===== config.mk =====
export PLATFORM = asap7
export DESIGN_NAME = uart_dce_loopback
export DESIGN_NICKNAME = d
export VERILOG_FILES = /design/src/rtl/uart_dce_loopback.sv
export SDC_FILE = /design/constraint.sdc
export NUM_CORES = 1
export LEC_CHECK = 0
export BUFFER_PORTS_ARGS = -buffer_cell BUFx2_ASAP7_75t_R
export CAP_MARGIN = 20
export CELL_PAD_IN_SITES_DETAIL_PLACEMENT = 1
export CELL_PAD_IN_SITES_GLOBAL_PLACEMENT = 2
export CORE_MARGIN = 1.5
export CORE_UTILIZATION = 42
export CORNER = TC
export CTS_CLUSTER_SIZE = 25
export DETAILED_ROUTE_END_ITERATION = 8
export PLACE_DENSITY_LB_ADDON = 0.1
export REMOVE_ABC_BUFFERS = 1
export SLEW_MARGIN = 20
export SYNTH_ARGS = -nofsm -noshare
export SYNTH_HDL_FRONTEND = slang
export SYNTH_SLANG_ARGS = --single-unit

===== constraint.sdc =====
# times in ps, capacitances in fF
create_clock -name clock -period 500 [get_ports clock]
set_input_delay 25 -clock clock [delete_from_list [all_inputs] [get_ports clock]]
set_output_delay 25 -clock clock [all_outputs]
set_load 1 [all_outputs]

===== src/rtl/uart_dce_loopback.sv =====
`default_nettype none
// +--------------------------------------------------------------------------+
// | Module   : uart_dce_loopback                                             |
// | Purpose  : UART DCE-side loopback. Receives 8N1 characters from the DTE  |
// |            on txd, queues them in an echo FIFO and sends them back,      |
// |            unchanged and in order, on rxd. Paces the DTE with cts,       |
// |            obeys the DTE's rts, and publishes its baud divisor on DBR.   |
// | Ports    : clock   in   system clock, rising edge                       |
// |            reset_n in   asynchronous active-low reset                   |
// |            rts     in   DTE ready-to-receive (1 = may start an echo)    |
// |            cts     out  clear-to-send to DTE (1 = can accept chars)     |
// |            txd     in   serial data from DTE, idle 1, asynchronous      |
// |            rxd     out  serial data to DTE, idle 1                      |
// |            DBR     out  baud divisor (CLK_PER_BIT), zero-extended       |
// | Revision : 1.0  initial release                                         |
// +--------------------------------------------------------------------------+
module uart_dce_loopback #(
  parameter int unsigned CLK_PER_BIT = 87,
  parameter int unsigned FIFO_DEPTH  = 16,
  parameter int unsigned CTS_MARGIN  = 2
) (
  input  logic        clock,
  input  logic        reset_n,
  input  logic        rts,
  output logic        cts,
  input  logic        txd,
  output logic        rxd,
  output logic [31:0] DBR
);

  localparam int unsigned c_baud_w = $clog2(CLK_PER_BIT);
  localparam int unsigned c_ptr_w  = $clog2(FIFO_DEPTH);
  localparam int unsigned c_cnt_w  = c_ptr_w + 1;

  localparam logic [c_baud_w-1:0] c_bit_reload  = c_baud_w'(CLK_PER_BIT - 1);
  localparam logic [c_baud_w-1:0] c_half_reload = c_baud_w'(CLK_PER_BIT / 2 - 1);
  localparam logic [c_baud_w-1:0] c_baud_one    = c_baud_w'(1);
  localparam logic [c_cnt_w-1:0]  c_cnt_full    = c_cnt_w'(FIFO_DEPTH);
  localparam logic [c_cnt_w-1:0]  c_cnt_one     = c_cnt_w'(1);
  // free >= CTS_MARGIN  <=>  count <= FIFO_DEPTH - CTS_MARGIN
  localparam logic [c_cnt_w-1:0]  c_cts_limit   = c_cnt_w'(FIFO_DEPTH - CTS_MARGIN);

  localparam logic [2:0] c_rx_idle  = 3'd0;
  localparam logic [2:0] c_rx_start = 3'd1;
  localparam logic [2:0] c_rx_data  = 3'd2;
  localparam logic [2:0] c_rx_stop  = 3'd3;
  localparam logic [2:0] c_rx_break = 3'd4;  // framing error: wait for txd=1

  localparam logic [1:0] c_tx_idle  = 2'd0;
  localparam logic [1:0] c_tx_start = 2'd1;
  localparam logic [1:0] c_tx_data  = 2'd2;
  localparam logic [1:0] c_tx_stop  = 2'd3;

  assign DBR = 32'(CLK_PER_BIT);

  // ---------------------------------------------------------------- txd sync
  logic r_txd_meta;
  logic r_txd_sync;

  always_ff @(posedge clock or negedge reset_n) begin
    if (!reset_n) begin
      r_txd_meta <= 1'b1;
      r_txd_sync <= 1'b1;
    end else begin
      r_txd_meta <= txd;
      r_txd_sync <= r_txd_meta;
    end
  end

  // ------------------------------------------------------------------ RX FSM
  logic [2:0]          r_rx_state;
  logic [2:0]          w_rx_state_nxt;
  logic [c_baud_w-1:0] r_rx_baud;
  logic [2:0]          r_rx_bit;
  logic [7:0]          r_rx_shift;
  logic                w_rx_tick;
  logic                w_rx_push;

  assign w_rx_tick = (r_rx_baud == '0);

  always_ff @(posedge clock or negedge reset_n) begin
    if (!reset_n) r_rx_state <= c_rx_idle;
    else          r_rx_state <= w_rx_state_nxt;
  end

  // txd is known high whenever IDLE is entered, so a low level in IDLE is
  // the 1->0 start edge.
  always_comb begin
    w_rx_state_nxt = r_rx_state;
    case (r_rx_state)
      c_rx_idle:  if (!r_txd_sync) w_rx_state_nxt = c_rx_start;
      c_rx_start: if (w_rx_tick) w_rx_state_nxt = r_txd_sync ? c_rx_idle : c_rx_data;
      c_rx_data:  if (w_rx_tick && (r_rx_bit == 3'd7)) w_rx_state_nxt = c_rx_stop;
      c_rx_stop:  if (w_rx_tick) w_rx_state_nxt = r_txd_sync ? c_rx_idle : c_rx_break;
      c_rx_break: if (r_txd_sync) w_rx_state_nxt = c_rx_idle;
      default:    w_rx_state_nxt = c_rx_idle;
    endcase
  end

  always_comb begin
    w_rx_push = (r_rx_state == c_rx_stop) && w_rx_tick && r_txd_sync;
  end

  // IDLE keeps the half-bit reload armed so START begins already loaded.
  always_ff @(posedge clock or negedge reset_n) begin
    if (!reset_n) begin
      r_rx_baud  <= '0;
      r_rx_bit   <= '0;
      r_rx_shift <= '0;
    end else begin
      case (r_rx_state)
        c_rx_idle: begin
          r_rx_baud <= c_half_reload;
          r_rx_bit  <= '0;
        end
        c_rx_start, c_rx_stop: begin
          r_rx_baud <= w_rx_tick ? c_bit_reload : r_rx_baud - c_baud_one;
        end
        c_rx_data: begin
          if (w_rx_tick) begin
            r_rx_shift <= {r_txd_sync, r_rx_shift[7:1]};
            r_rx_bit   <= r_rx_bit + 3'd1;
            r_rx_baud  <= c_bit_reload;
          end else begin
            r_rx_baud <= r_rx_baud - c_baud_one;
          end
        end
        default: r_rx_baud <= '0;
      endcase
    end
  end

  // -------------------------------------------------------------- echo FIFO
  logic [7:0]         r_mem [FIFO_DEPTH];
  logic [c_ptr_w-1:0] r_wr_ptr;
  logic [c_ptr_w-1:0] r_rd_ptr;
  logic [c_cnt_w-1:0] r_count;
  logic [c_cnt_w-1:0] w_count_nxt;
  logic               w_full;
  logic               w_empty;
  logic               w_push;
  logic               w_pop;
  logic               r_cts;

  assign w_full  = (r_count == c_cnt_full);
  assign w_empty = (r_count == '0);
  // Overrun: a byte arriving while full is dropped.
  assign w_push  = w_rx_push && !w_full;

  always_comb begin
    w_count_nxt = r_count;
    case ({w_push, w_pop})
      2'b10:   w_count_nxt = r_count + c_cnt_one;
      2'b01:   w_count_nxt = r_count - c_cnt_one;
      default: w_count_nxt = r_count;
    endcase
  end

  always_ff @(posedge clock) begin
    if (w_push) r_mem[r_wr_ptr] <= r_rx_shift;
  end

  always_ff @(posedge clock or negedge reset_n) begin
    if (!reset_n) begin
      r_wr_ptr <= '0;
      r_rd_ptr <= '0;
      r_count  <= '0;
      r_cts    <= 1'b0;
    end else begin
      if (w_push) r_wr_ptr <= r_wr_ptr + c_ptr_w'(1);
      if (w_pop)  r_rd_ptr <= r_rd_ptr + c_ptr_w'(1);
      r_count <= w_count_nxt;
      r_cts   <= (w_count_nxt <= c_cts_limit);
    end
  end

  assign cts = r_cts;

  // ------------------------------------------------------------------ TX FSM
  logic [1:0]          r_tx_state;
  logic [1:0]          w_tx_state_nxt;
  logic [c_baud_w-1:0] r_tx_baud;
  logic [2:0]          r_tx_bit;
  logic [7:0]          r_tx_shift;
  logic                w_tx_tick;

  assign w_tx_tick = (r_tx_baud == '0);

  always_ff @(posedge clock or negedge reset_n) begin
    if (!reset_n) r_tx_state <= c_tx_idle;
    else          r_tx_state <= w_tx_state_nxt;
  end

  always_comb begin
    w_tx_state_nxt = r_tx_state;
    case (r_tx_state)
      c_tx_idle:  if (w_pop) w_tx_state_nxt = c_tx_start;
      c_tx_start: if (w_tx_tick) w_tx_state_nxt = c_tx_data;
      c_tx_data:  if (w_tx_tick && (r_tx_bit == 3'd7)) w_tx_state_nxt = c_tx_stop;
      c_tx_stop:  if (w_tx_tick) w_tx_state_nxt = c_tx_idle;
      default:    w_tx_state_nxt = c_tx_idle;
    endcase
  end

  // rts only matters in IDLE; a character in flight always completes.
  always_comb begin
    w_pop = (r_tx_state == c_tx_idle) && !w_empty && rts;
    rxd   = 1'b1;
    case (r_tx_state)
      c_tx_start: rxd = 1'b0;
      c_tx_data:  rxd = r_tx_shift[0];
      default:    rxd = 1'b1;
    endcase
  end

  always_ff @(posedge clock or negedge reset_n) begin
    if (!reset_n) begin
      r_tx_baud  <= '0;
      r_tx_bit   <= '0;
      r_tx_shift <= '0;
    end else begin
      case (r_tx_state)
        c_tx_idle: begin
          if (w_pop) begin
            r_tx_shift <= r_mem[r_rd_ptr];
            r_tx_baud  <= c_bit_reload;
            r_tx_bit   <= '0;
          end
        end
        c_tx_start, c_tx_stop: begin
          r_tx_baud <= w_tx_tick ? c_bit_reload : r_tx_baud - c_baud_one;
        end
        c_tx_data: begin
          if (w_tx_tick) begin
            r_tx_shift <= {1'b1, r_tx_shift[7:1]};
            r_tx_bit   <= r_tx_bit + 3'd1;
            r_tx_baud  <= c_bit_reload;
          end else begin
            r_tx_baud <= r_tx_baud - c_baud_one;
          end
        end
        default: r_tx_baud <= '0;
      endcase
    end
  end

endmodule
`default_nettype wire


## Word level (Yosys, flattened, before mapping)

Memory sizes are Yosys's and may differ from the RTL's.
Cells that the tools add are included.

| storage, ports and cells | value |
|---|---|
| memories kept | 1 |
| logic and storage cells | 100 |
| register bits | 57 |
| memory bits (writable) | 128 |

Memories:

| memory | words | width | read ports | clocked after Yosys merged registers in | wr ports | RTL line | text |
|---|---|---|---|---|---|---|---|
| r_mem | 16 | 8 | 1 | 0 | 1 | 134 | `logic [7:0] r_mem [FIFO_DEPTH];` |

| cells by class | value |
|---|---|
| reductions and logical operators | 23 |
| add/subtract/negate cells | 8 |
| mux-type cells | 30 |
| equal/unequal tests | 23 |
| $lt $le $gt $ge | 1 |

Operator list:

| kind | number |
|---|---|
| $pmux 7 s2 | 2 |
| $mux 3 | 9 |
| $ne 2x2->1 const B | 11 |
| $mux 7 | 3 |
| $mux 8 | 2 |
| $pmux 8 s2 | 1 |
| $pmux 3 s5 | 1 |
| $logic_not 7->1 | 2 |
| $sub 7x1->7 const B | 2 |
| $pmux 3 s2 | 2 |
| $mux 2 | 5 |
| $pmux 5 s2 | 1 |
| $eq 3x3->1 const B | 3 |
| $add 4x1->4 const B | 2 |
| $pmux 2 s4 | 1 |
| $logic_and 1x1->1 | 7 |
| $add 3x1->3 const B | 2 |
| $eq 2x2->1 const B | 3 |
| $eq 3x2->1 const B | 2 |
| $reduce_or 3->1 | 2 |
| $add 5x1->5 const B | 1 |
| $eq 5x5->1 const B | 1 |
| $le 5x4->1 const B | 1 |
| $logic_not 5->1 | 1 |
| other kinds (13) | 18 |

## Depth between registers and ports, before layout

Gate-level depths: netlist of the first run.

| logic depth | value |
|---|---|
| word-level depth | 7 |
| mapped depth | 10 |

## Worst setup path before layout of the first run

No wires, ideal clock.

| timing path | value |
|---|---|
| kind | reg2reg |
| from | register r_rx_baud[0] |
| to | register r_cts, in the netlist cts |
| buffers on the path | 0 |
| slack | 122.7 ps |
| arrival time | 357.8 ps |
| period minus slack after synthesis | 377.3 ps |
| cell stages (with the launch flop) | 10 |
| cells stage by stage | DFFASRHQNx1 AND5x2 NAND3x2 OA31x2 FAx1 NOR2x1 AOI22x1 XNOR2x2 OA211x2 NOR2x2 |

| on the way | value |
|---|---|
| word-level cells in the longest chain between the ends | 7 |
| elaborated cells on any way between the ends | 8 |

Ends and longest elaborated chain:

| item | RTL line | text |
|---|---|---|
| start, declared | 73 | `logic [c_baud_w-1:0] r_rx_baud;` |
| start signal, assigned | 113 | `r_rx_baud <= c_half_reload;` |
| start signal, assigned | 117 | `r_rx_baud <= w_rx_tick ? c_bit_reload : r_rx_baud - c_baud_one;` |
| start signal, assigned | 123 | `r_rx_baud <= c_bit_reload;` |
| $logic_not 7->1 (*) | 79 | `assign w_rx_tick = (r_rx_baud == '0);` |
| $logic_and 1x1->1 (*) (2 in a row) | 101 | `w_rx_push = (r_rx_state == c_rx_stop) && w_rx_tick && r_txd_sync;` |
| $logic_and 1x1->1 (*) | 148 | `assign w_push = w_rx_push && !w_full;` |
| $eq 2x1->1 or $eq 2x2->1 (tied branches) | 152 | `case ({w_push, w_pop})` |
| $pmux 5 s2 (*) | 152 |  |
| named net w_count_nxt[2] | 138 | `logic [c_cnt_w-1:0] w_count_nxt;` |
| $le 5x4->1 (*) | 173 | `r_cts <= (w_count_nxt <= c_cts_limit);` |
| end signal, assigned | 173 |  |
| end, declared | 143 | `logic r_cts;` |

Mark *: on every way through the listed nets, which the timed path passes. The rest lies on a longest branch.
A chain may end at the register's enable or synchronous reset.

## Worst setup path after layout of the first run

| timing path | value |
|---|---|
| from | register r_rd_ptr[0] |
| to | register r_tx_shift[4] |

| on the way | value |
|---|---|
| word-level cells in the longest chain between the ends | 3 |

Ends and longest elaborated chain:

| item | RTL line | text |
|---|---|---|
| start, declared | 136 | `logic [c_ptr_w-1:0] r_rd_ptr;` |
| start signal, assigned | 171 | `if (w_pop) r_rd_ptr <= r_rd_ptr + c_ptr_w'(1);` |
| $mem_v2 16x8 | - |  |
| $mux 8 | 224 | `if (w_pop) begin` |
| $pmux 8 s2 | 222 | `case (r_tx_state)` |
| end signal, assigned | 225 | `r_tx_shift <= r_mem[r_rd_ptr];` |
| end signal, assigned | 235 | `r_tx_shift <= {1'b1, r_tx_shift[7:1]};` |
| end, declared | 184 | `logic [7:0] r_tx_shift;` |

Every way passes these cells. The select of a mux whose other input is x is not followed.

==> summary.md, run 1 <==
| Metric | Value |
|---|---|
| Switch share | about a third |
| Internal power | roughly 0.0009 W |
| Initial detailed-routing violation count | 191 |
| Status | finished clean |
| Yosys warning count | 1 |
| Antenna diodes | 0 |
| Critical Path Source | r_rd_ptr[0] |
| Placeable Area | roughly 320 µm² |
| Hpwl dp | approximately 1.9 mm |
| Psw | approximately 0.00045 W |
| HP Start | txd |
| Max IR drop VDD | between 0.003 and 0.004 V |
| Die H | about 21 µm |
| PnR worst setup slack | approximately 76 ps |
| CTS tree | done |
| Top cell type's share of synthesized area | ~27% |
| Routability Congestion | roughly 0.55 |
| Final Hold Vio Count | 0 |
| Clk_skew | 6.51 ps |
| Synthesized cell area | between 100 and 150 µm² |
| CP Class | reg -> reg |
| DP Cell Count | approximately 1.2k |
| Clock slew at reported path FFs | between 15 and 20 ps |
| Final critical-path required period | about 420 ps |
| Simple-gate portion of the synthesized area | between 20% and 30% |
| Router iterations before antenna repair | 4 |
| Worst setup EP type | flop |
| Unrepaired setup endpoints after global routing | false |
| Total gr overflow | 0 |
| CTS max path bufs | 2 |
| Area growth from synthesis to layout | 6.45% |
| Most frequent cells in the layout | 128 x DFFHQNx1, 120 x AND2x2, 101 x AOI21x1, 97 x NAND2x1, 93 x INVx1 |
| Share of layout cells above drive strength 1 | 31.6% |
| Power Density | 9280 nW/µm² |
| GR Util All Layers | 7.88% |
| Worst Path Arrival | 486 ps |
| Final design utilization | 45.2% |
| Die W | between 20 and 25 µm |
| CP top delay family | simple AND/OR/NAND/NOR gates |
| Storage element area | a little under 60 µm² |
| XOR/XNOR share of the synthesized area | around 2.0% |
| Crit Path Max Fanout | 105 |
| Hold Path Class | in -> reg |
| Total leakage power | approximately 130 nW |
| Largest family of logic cells by synthesized area | simple AND/OR/NAND/NOR gates |
| FF+latch count, synth | roughly 190 |
| Cell Chain, Critical Path | BUFx6f -> AND2x2 -> AO21x1 -> OR2x2 -> OA211x2 -> OR3x1 -> AND3x1 -> OAI22x1 |
| Clock Tree Root | BUFx4 |
| Synth Area per Inst | 0.134 µm² |
| Most common cell after layout, fill and taps aside | DFFHQNx1 |
| Post CTS Setup Buffer Count | 0 |
| Compound-Gate Fraction of Synth Area | 22.9% |
| Total routed wirelength | approximately 2.8 mm |
| DR vias/cell | about 7.1 |
| H-Tree Depth | 4 |
| Area leader, netlist | DFFHQNx1 |
| Final Net Count | ~1.1k |
| Worst path buffer plus inverter count | 1 |
| Distinct cells, synth | 37 |
| Largest net degree at the start of global routing | roughly 110 |
| Die ar. | roughly 440 µm² |
| Fin area | 145 µm² |
| Layout fillers | between 2k and 2.5k |
| IO Pins | 38 |
| Non-Filler Instances | 1,206 |
| Clock share of power | around 29% |
| Fmax | around 2.4 GHz |
| Area occupied by multi-input gates | between 60 and 70 µm² |
| Adder-cell share of the synthesized area | 0.150% |
| Vias in the first global route | between 7k and 8k |
| Cells after synthesis | ~1k |
| Max cap viols | 0 |
| Worst slack, placed | between 80 and 90 ps |
| Hold slack final | roughly 8.6 ps |
| Gate power share | 32.7% |
| Final worst-path cycle share | 84.8% |
| Max-slew violation count | 0 |
| Sequential power share | 38.6% |
| Initial Util | 42.5% |
| CP Launch Type | flop |
| Vias | about 8.5k |
| Clock latency at the later pin of the worst-skew pair | between 80 and 90 ps |
| Post-synthesis sequential area ratio | approximately 43% |
| WP data required | 562 ps |
| Clk sink count | between 150 and 200 |
| Reg2reg start | r_rd_ptr[0] |
| Final setup viols | 0 |
| Slowest Stage Delay on Critical Path | 66 ps |
| Relative slew slack | approximately 19% |
| Worst-Margin Slew | between 200 and 300 ps |
| Prevailing post-synth register cell | DFFHQNx1 |
| First-pass GRT wire length | ~4.3 mm |
| Synth top area cells | DFFHQNx1 27%, DFFASRHQNx1 16%, AOI21x1 8.7% |
| CTS buffer count | 17 |
| Routed len/inst | approximately 2.3 µm |
| Port Buffers | 5 |
| Slowest cell on the critical path | DFFASRHQNx1 |
| Final antenna-violating net count | 0 |
| Drc violations | 0 |
| Ys async rst share | between 30% and 40% |
| Core Rows | between 60 and 70 |
| Post-placement cell area | 138 µm² |
## power groups by stage
stage          clock [W]  combinational (W)  sequential (W)
3_3_place_gp           0           0.000442        0.000533
4_1_cts         0.000392           0.000443        0.000519
5_1_grt         0.000404           0.000464        0.000522
3_5_place_dp           0           0.000442        0.000532
6_report        0.000386           0.000439        0.000519
2_1_floorplan          0           0.000315        0.000577
## path summary, 6_finish.rpt
check,end,slack (ps),depth (start not counted)
max,r_tx_shift[4],76,8
min,r_txd_meta,9,5
max reg2reg,r_tx_shift[4],76,8
min reg2reg,r_txd_sync,47,1
max in group asynchronous,r_txd_sync,407,5
min in group asynchronous,r_count[2],16,5
## registers in the layout, indices dropped and copies added (netlist names)
signal,flops
r_mem,128
r_rx_shift,8
r_tx_shift,8
r_rx_baud,7
r_tx_baud,7
r_count,5
r_rd_ptr,4
r_wr_ptr,4
r_rx_bit,3
r_rx_state,3
r_tx_bit,3
r_tx_state,2
cts,1
r_txd_meta,1
r_txd_sync,1
## per-stage QoR
| step | power [W] | TNS, ps |
|---|---|---|
| after global placement | 0.000975 | 0 |
| after global routing | 0.00139 | 0 |
| final | 0.00134 | 0 |
| after floorplan | 0.000893 | -2604 |
| after CTS | 0.00135 | 0 |
| after detailed placement | 0.000974 | 0 |
## Yosys cell counts (all sizes together), types with 18 or more instances
master and n:
AOI21 101, OR3 41, AO21 40, OA211 63, BUF 93, AND3 33, NAND2 97, DFFHQN 128
DFFASRHQN 57, AND2 120, INV 93, NOR2 19, OA21 54, OR2 18
## tightest hold or removal path, stage by stage
cell	delay, ps
BUFx2	15
BUFx2	17
BUFx2	17
BUFx2	17
BUFx2	17
## routing by layer
metal,wire (µm),GRT usage (%)
M2,1340,20.2
M3,1330,15.1
M4,109,1.62
M5,37,1.56
M6,0,0
M7,0,0
## what timing repair did
action	CTS	global route
hold buffers	9	0
resized for setup	0	0
hold endpoints to repair	29	0
## cell type report
type                       instances  share of cell area [%]
multi-input combinational        645                    45.4
sequential                       185                    40.7
clock buffer                      25                    3.56
inverter                          93                    2.81
tie                               89                    2.69
tap                              132                    2.66
timing repair buffer              30                    1.71
clock inverter                     7                   0.533
## kinds of logic (layout without fill, tap and decap cells)
family | count (synthesis) | count (layout)
adders and majority gates | 1 | 1
AOI/OAI and AO/OA | 281 | 281
buffers and inverters | 186 | 155
other | 2 | 89
and+or+nand+nor | 346 | 346
xor gates and xnor gates | 17 | 17
DFF | 185 | 185
Note: power is estimated with default switching activity, not from simulation.
==> run 2: changes to the inputs <==
- clock period: 500 -> 430 ps (I/O delays scaled with it)
==> summary.md, run 2 (synthesis gave the netlist of run 1 again) <==
| Metric | Value |
|---|---|
| HP Start | rts (was txd) |
| Total gr overflow | 0 (unchanged) |
| Area growth from synthesis to layout | 7.08% (was 6.45%) |
| Cts hold-fix bufs | 12 (was 9) |
| Biggest regs | r_mem: 128 flops, r_rx_shift: 8 flops, r_tx_shift: 8 flops (unchanged) |
| Crit Path Max Fanout | 7 (was 105) |
| Cell count of the worst reg-to-reg path | 9 (was 8) |
| Max cap viols | 0 (unchanged) |
| GR peak layer | M2 (unchanged) |
| Routed len/inst | 2.25 µm (was 2.34 µm) |
| Share of layout cells above drive strength 1 | 32.6% (was 31.6%) |
| Capturing point of the worst reg2reg path | cts (was r_tx_shift[4]) |
| Final setup viols | 0 (unchanged) |
| Vias in the first global route | 7,814 (was 7,746) |
| Drc violations | 0 (unchanged) |
| Largest net degree at the start of global routing | 58 (was 106) |
| Wire length on M3 | 1.33 mm (about the same) |
| Clock Tree Root | BUFx4 (unchanged) |
| Wire length on M2 | 1.26 mm (was 1.34 mm) |
| Setup TNS | 0 ps (unchanged) |
| Initial detailed-routing violation count | 159 (was 191) |
| Core Rows | 66 (unchanged) |
| Final critical-path required period | 401 ps (was 424 ps) |
| Routability Congestion | 0.551 (was 0.553) |
| Hold Path Sink | r_tx_baud[0] (was r_txd_meta) |
| Worst R2R Setup Slack | 29 ps (was 76 ps) |
| Vias | 8,487 (was 8,515) |
| Design Power | 0.00154 W (was 0.00134 W) |
| M4 wire len | 122 µm (was 109 µm) |
| Max-slew violation count | 0 (unchanged) |
| CP Class | reg -> reg (unchanged) |
| GR Util All Layers | 7.76% (was 7.88%) |
| Slowest cell on the critical path | DFFASRHQNx1 (unchanged) |
| Worst setup EP type | flop (unchanged) |
| Largest reg by FF count | r_mem (unchanged) |
| Power Density | 10,600 nW/µm² (was 9280 nW/µm²) |
| Most common cell after layout, fill and taps aside | DFFHQNx1 (unchanged) |
| Initial Util | 42.5% (unchanged) |
| Unrepaired setup endpoints after global routing | false (unchanged) |
| Slowest Stage Delay on Critical Path | 81 ps (was 66 ps) |
| CTS buffer count | 17 (unchanged) |
| Fmax | 2.49 GHz (was 2.36 GHz) |
| Status | finished clean (unchanged) |
| Clk_skew | 6.01 ps (was 6.51 ps) |
| Clk sink count | 185 (unchanged) |
| Hpwl dp | 1.90 mm (was 1.92 mm) |
| M2 Use GR | 19.0% (was 20.2%) |
| Layout fillers | 2,053 (was 2,042) |
| IO Pins | 38 (unchanged) |
| Final worst-path cycle share | 93.3% (was 84.8%) |
| Final design utilization | 45.5% (was 45.2%) |
| Relative slew slack | 36.6% (was 18.6%) |
| Final Hold Vio Count | 0 (unchanged) |
| Final Net Count | 1,083 (was 1,066) |
| CP top delay family | simple AND/OR/NAND/NOR gates (unchanged) |
| Final antenna-violating net count | 0 (unchanged) |
| Antenna diodes | 0 (unchanged) |
| M4 GRT Util | 1.58% (was 1.62%) |
| Die ar. | 441 µm² (unchanged) |
| Max reg flops | 128 (unchanged) |
| Hold path depth | 5 (unchanged) |
| Max IR drop VDD | 0.00332 V (was 0.00361 V) |
| Most frequent cells in the layout | 128 x DFFHQNx1, 120 x AND2x2, 101 x AOI21x1, 97 x NAND2x1, 93 x INVx1 (unchanged) |
| Port Buffers | 5 (unchanged) |
| CTS tree | done (unchanged) |
| Post CTS Setup Buffer Count | 0 (unchanged) |
| Clock slew at reported path FFs | 16 ps (was 17 ps) |
| CTS max path bufs | 2 (unchanged) |
| Reg2reg start | r_tx_state[0] (was r_rd_ptr[0]) |
| H-Tree Depth | 4 (unchanged) |
| Cell Chain, Critical Path | NAND2x1 -> NOR3x1 -> OA31x2 -> FAx1 -> NOR2x1 -> AOI22x1 -> XNOR2x2 -> OA211x2 -> NOR2x2 (was BUFx6f -> AND2x2 -> AO21x1 -> OR2x2 -> OA211x2 -> OR3x1 -> AND3x1 -> OAI22x1) |
| Die H | 21.0 µm (unchanged) |
| Area occupied by multi-input gates | 65.7 µm² (unchanged) |
| Total routed wirelength | 2.75 mm (was 2.82 mm) |
| Router iterations before antenna repair | 3 (was 4) |
| Die W | 21.0 µm (unchanged) |
| Worst-Margin Slew | 203 ps (was 260 ps) |
| Clock latency at the later pin of the worst-skew pair | 86 ps (was 87 ps) |
| Placeable Area | 320 µm² (unchanged) |
| Total leakage power | 136 nW (was 134 nW) |
| Worst path buffer plus inverter count | 0 (was 1) |
| CTS resizes | 0 (unchanged) |
| Worst Path Arrival | 468 ps (was 486 ps) |
| WP data required | 497 ps (was 562 ps) |
| Storage element area | 58.9 µm² (unchanged) |
| DR vias/cell | 6.94 (was 7.06) |
| First-pass GRT wire length | 4.25 mm (was 4.30 mm) |
| Hold Path Class | in -> reg (unchanged) |
| CP Launch Type | flop (unchanged) |
| GR Util M3 | 15.5% (was 15.1%) |
==> run 2: cell count changes in the layout (fill, tap and decap cells not counted) <==
cell	before	now
BUFx10	19	18
BUFx2	15	19
BUFx24	2	1
BUFx3	15	28
BUFx4	1	2
BUFx4f	2	4
BUFx6f	1	2
CKINVDCx5p33	1	0
INVx2	1	0
INVx3	4	5
INVx5	1	0
==> run 2: worst register-to-register path, delay by kind of cell (launching register included) <==
family          cells  stage delay, ps
flops               1              81
fa+ha+maj           1              47
xor+xnor            1              40
simple gates        4             112
compound gates      3             103
==> run 2: final cells by class <==
cell class | count | share of cell area, %
timing repair buffer | 47 | 2.73
inverter | 93 | 2.79
tap | 132 | 2.64
clock inverter | 5 | 0.250
sequential | 185 | 40.4
multi-input combinational | 645 | 45.1
clock buffer | 27 | 3.38
tie | 89 | 2.67
==> run 2: per-stage QoR <==
step	setup WS (ps)	cell area, µm²	hold WS (ps)	instances
6_report	28.9	146	8.32	1223
5_1_grt	13.2	146	6.07	1223
4_1_cts	29.2	146	2.80	1223
3_5_place_dp	32.6	140	27.0	1179
3_3_place_gp	35.6	140	27.0	1179
2_1_floorplan	-333	133	-5.17	1012
==> run 2: worst max path at each step <==
stage,from,to,slack (ps),cells past startpoint
after floorplan,r_rd_ptr[0],r_tx_shift[0],-333,7
after global placement,r_rx_baud[1],r_mem[9][2],36,7
after detailed placement,r_rx_baud[1],r_mem[9][6],33,7
after CTS,r_tx_state[0],cts,29,9
after global routing,r_tx_state[0],cts,13,9
final,r_tx_state[0],cts,29,9
==> run 2: report_power, final <==
part           switching (W)  internal [W]  total [W]  leakage [nW]
registers          0.0000523      0.000546   0.000598          36.9
clock network       0.000187      0.000235   0.000421          7.55
logic               0.000272      0.000249   0.000521          91.7
total               0.000511       0.00103    0.00154           136
==> run 2: layer usage <==
layer  vias up  part of all wire [%]
M5           0                   1.5
M7           -                     0
M1        3386                     -
M2        4854                    46
M3         214                    48
M6           0                     0
M4          33                   4.4
==> run 3: changes to the inputs <==
- clock period: 430 -> 445 ps (I/O delays scaled with it)
==> summary.md, run 3 (synthesis gave the netlist of run 1 again) <==
| Metric | Value |
|---|---|
| Die H | 21.0 µm (unchanged) |
| Worst setup EP type | flop (unchanged) |
| Non-Filler Instances | 1,217 (was 1,223) |
| CTS max path bufs | 2 (unchanged) |
| Clock slew at reported path FFs | 17 ps (was 16 ps) |
| Layout fillers | 2,041 (was 2,053) |
| Final antenna-violating net count | 0 (unchanged) |
| Die W | 21.0 µm (unchanged) |
| Storage element area | 58.9 µm² (unchanged) |
| Routed len/inst | 2.25 µm (about the same) |
| Largest reg by FF count | r_mem (unchanged) |
| Core Rows | 66 (unchanged) |
| Cts hold-fix bufs | 12 (unchanged) |
| First-pass GRT wire length | 4.26 mm (was 4.25 mm) |
| Psw | 0.000501 W (was 0.000511 W) |
| Port Buffers | 5 (unchanged) |
| Gate power share | 33.3% (was 33.8%) |
| Share of layout cells above drive strength 1 | 32.3% (was 32.6%) |
| Initial detailed-routing violation count | 240 (was 159) |
| Worst Path Arrival | 481 ps (was 468 ps) |
| Cell count of the worst reg-to-reg path | 7 (was 9) |
| Sequential power share | 39.0% (was 38.8%) |
| Final worst-path cycle share | 91.7% (was 93.3%) |
| M4 wire len | 130 µm (was 122 µm) |
| CTS buffer count | 17 (unchanged) |
| Status | finished clean (unchanged) |
| Critical path's most frequent cell | OR3x1 |
| Worst-Margin Slew | 239 ps (was 203 ps) |
| Area growth from synthesis to layout | 6.79% (was 7.08%) |
| CTS resizes | 0 (unchanged) |
| CP top delay family | simple AND/OR/NAND/NOR gates (unchanged) |
| Hold path depth | 5 (unchanged) |
| CTS tree | done (unchanged) |
| Vias in the first global route | 7,745 (was 7,814) |
| Most frequent cells in the layout | 128 x DFFHQNx1, 120 x AND2x2, 101 x AOI21x1, 97 x NAND2x1, 93 x INVx1 (unchanged) |
| Slowest Stage Delay on Critical Path | 78 ps (was 81 ps) |
| Wire length on M2 | 1.23 mm (was 1.26 mm) |
| Antenna diodes | 0 (unchanged) |
| Max cap viols | 0 (unchanged) |
| GR Util All Layers | 7.74% (was 7.76%) |
| Unrepaired setup endpoints after global routing | false (unchanged) |
| DR vias/cell | 7.00 (was 6.94) |
| Placeable Area | 320 µm² (unchanged) |
| Drc violations | 0 (unchanged) |
| Initial Util | 42.5% (unchanged) |
| Clk_skew | 6.89 ps (was 6.01 ps) |
| Slowest cell on the critical path | DFFASRHQNx1 (unchanged) |
| Cell Chain, Critical Path | AND5x2 -> NAND3x2 -> OR3x1 -> OR3x1 -> NOR2x2 -> NAND2x1 -> OA21x2 (was NAND2x1 -> NOR3x1 -> OA31x2 -> FAx1 -> NOR2x1 -> AOI22x1 -> XNOR2x2 -> OA211x2 -> NOR2x2) |
| Crit path depth | 7 (was 9) |
| Total leakage power | 135 nW (was 136 nW) |
| Max reg flops | 128 (unchanged) |
| Die ar. | 441 µm² (unchanged) |
| IO Pins | 38 (unchanged) |
| Largest net degree at the start of global routing | 83 (was 58) |
| Crit Path Max Fanout | 16 (was 7) |
| DP Cell Count | 1,173 (was 1,179) |
| Switch share | 33.5% (was 33.1%) |
| Max-slew violation count | 0 (unchanged) |
| Power Density | 10,300 nW/µm² (was 10,600 nW/µm²) |
| Fin area | 145 µm² (was 146 µm²) |
| Worst path buffer plus inverter count | 0 (unchanged) |
| Router iterations before antenna repair | 5 (was 3) |
| Most common cell after layout, fill and taps aside | DFFHQNx1 (unchanged) |
| Clock latency at the later pin of the worst-skew pair | 87 ps (was 86 ps) |
| Wire length on M3 | 1.34 mm (was 1.33 mm) |
| WP data required | 517 ps (was 497 ps) |
| Hold Path Class | in -> reg (unchanged) |
| Total gr overflow | 0 (unchanged) |
| Hpwl dp | 1.89 mm (was 1.90 mm) |
| Routability Congestion | 0.537 (was 0.551) |
| Post-placement cell area | 139 µm² (was 140 µm²) |
| Area occupied by multi-input gates | 65.7 µm² (unchanged) |
| CP Launch Type | flop (unchanged) |
| Post CTS Setup Buffer Count | 0 (unchanged) |
| H-Tree Depth | 4 (unchanged) |
| Relative slew slack | 25.4% (was 36.6%) |
| Total routed wirelength | 2.74 mm (was 2.75 mm) |
| Final critical-path required period | 408 ps (was 401 ps) |
| Fmax | 2.45 GHz (was 2.49 GHz) |
| Final Hold Vio Count | 0 (unchanged) |
| Final setup viols | 0 (unchanged) |
| Internal power | 0.000995 W (was 0.00103 W) |
| Clock share of power | 27.7% (was 27.4%) |
| Final Net Count | 1,077 (was 1,083) |
| Clock Tree Root | BUFx4 (unchanged) |
| Biggest regs | r_mem: 128 flops, r_rx_shift: 8 flops, r_tx_shift: 8 flops (unchanged) |
| CP Class | reg -> reg (unchanged) |
| Vias | 8,521 (was 8,487) |
| Clk sink count | 185 (unchanged) |
| Max IR drop VDD | 0.00321 V (was 0.00332 V) |
-- run 3: power by group through the flow --
| stage | Clock (W) | Combinational [W] | Sequential [W] |
|---|---|---|---|
| finish | 0.000415 | 0.000498 | 0.000583 |
| global route | 0.000436 | 0.000528 | 0.000587 |
| CTS | 0.000422 | 0.000504 | 0.000583 |
| detailed placement | 0 | 0.000502 | 0.000598 |
| global placement | 0 | 0.000501 | 0.000598 |
| floorplan | 0 | 0.000354 | 0.000649 |
-- run 3: worst paths after layout --
kind / endpoint / slack (ps) / startpoint
min in group asynchronous: r_txd_meta / 8 / reset_n
hold / removal: r_tx_baud[0] / 7 / rts
hold reg to reg: r_txd_sync / 46 / r_txd_meta
setup reg to reg: r_mem[9][1] / 37 / r_rx_baud[0]
setup / recovery: r_mem[9][1] / 37 / r_rx_baud[0]
max in group asynchronous: r_tx_bit[1] / 350 / reset_n
-- run 3: layer usage --
layer	part of all wire (%)	track usage, %	up-vias
M7	0	0	-
M6	0	0	0
M5	1.4	1.56	0
M4	4.7	1.83	34
M3	49	15.5	239
M2	45	18.8	4874
M1	-	-	3374
-- run 3: metrics by stage --
| stage | worst slack, ps | total power (W) | hold slack [ps] | util [%] | TNS, ps |
|---|---|---|---|---|---|
| 3_5_place_dp | 42.7 | 0.00110 | 27.7 | 43.4 | 0 |
| 6_report | 36.9 | 0.00150 | 7.39 | 45.4 | 0 |
| 3_3_place_gp | 46.3 | 0.00110 | 27.7 | 43.4 | 0 |
| 4_1_cts | 40.0 | 0.00151 | 1.54 | 45.4 | 0 |
| 5_1_grt | 25.6 | 0.00155 | 4.47 | 45.4 | 0 |
| 2_1_floorplan | -318 | 0.00100 | -4.42 | - | -3219 |
-- run 3: area by class of cell --
type | count | area share [%]
Multi-Input combinational cell | 645 | 45.2
Sequential cell | 185 | 40.5
Clock buffer | 22 | 3.22
Inverter | 93 | 2.80
Tie cell | 89 | 2.68
Tap cell | 132 | 2.65
Timing Repair Buffer | 41 | 2.38
Clock inverter | 10 | 0.512
-- run 3: worst min-delay path, cell delays in order --
cell and delay [ps]:
BUFx2 13, BUFx2 16, INVx1 11, OAI21x1 32, OAI21x1 12
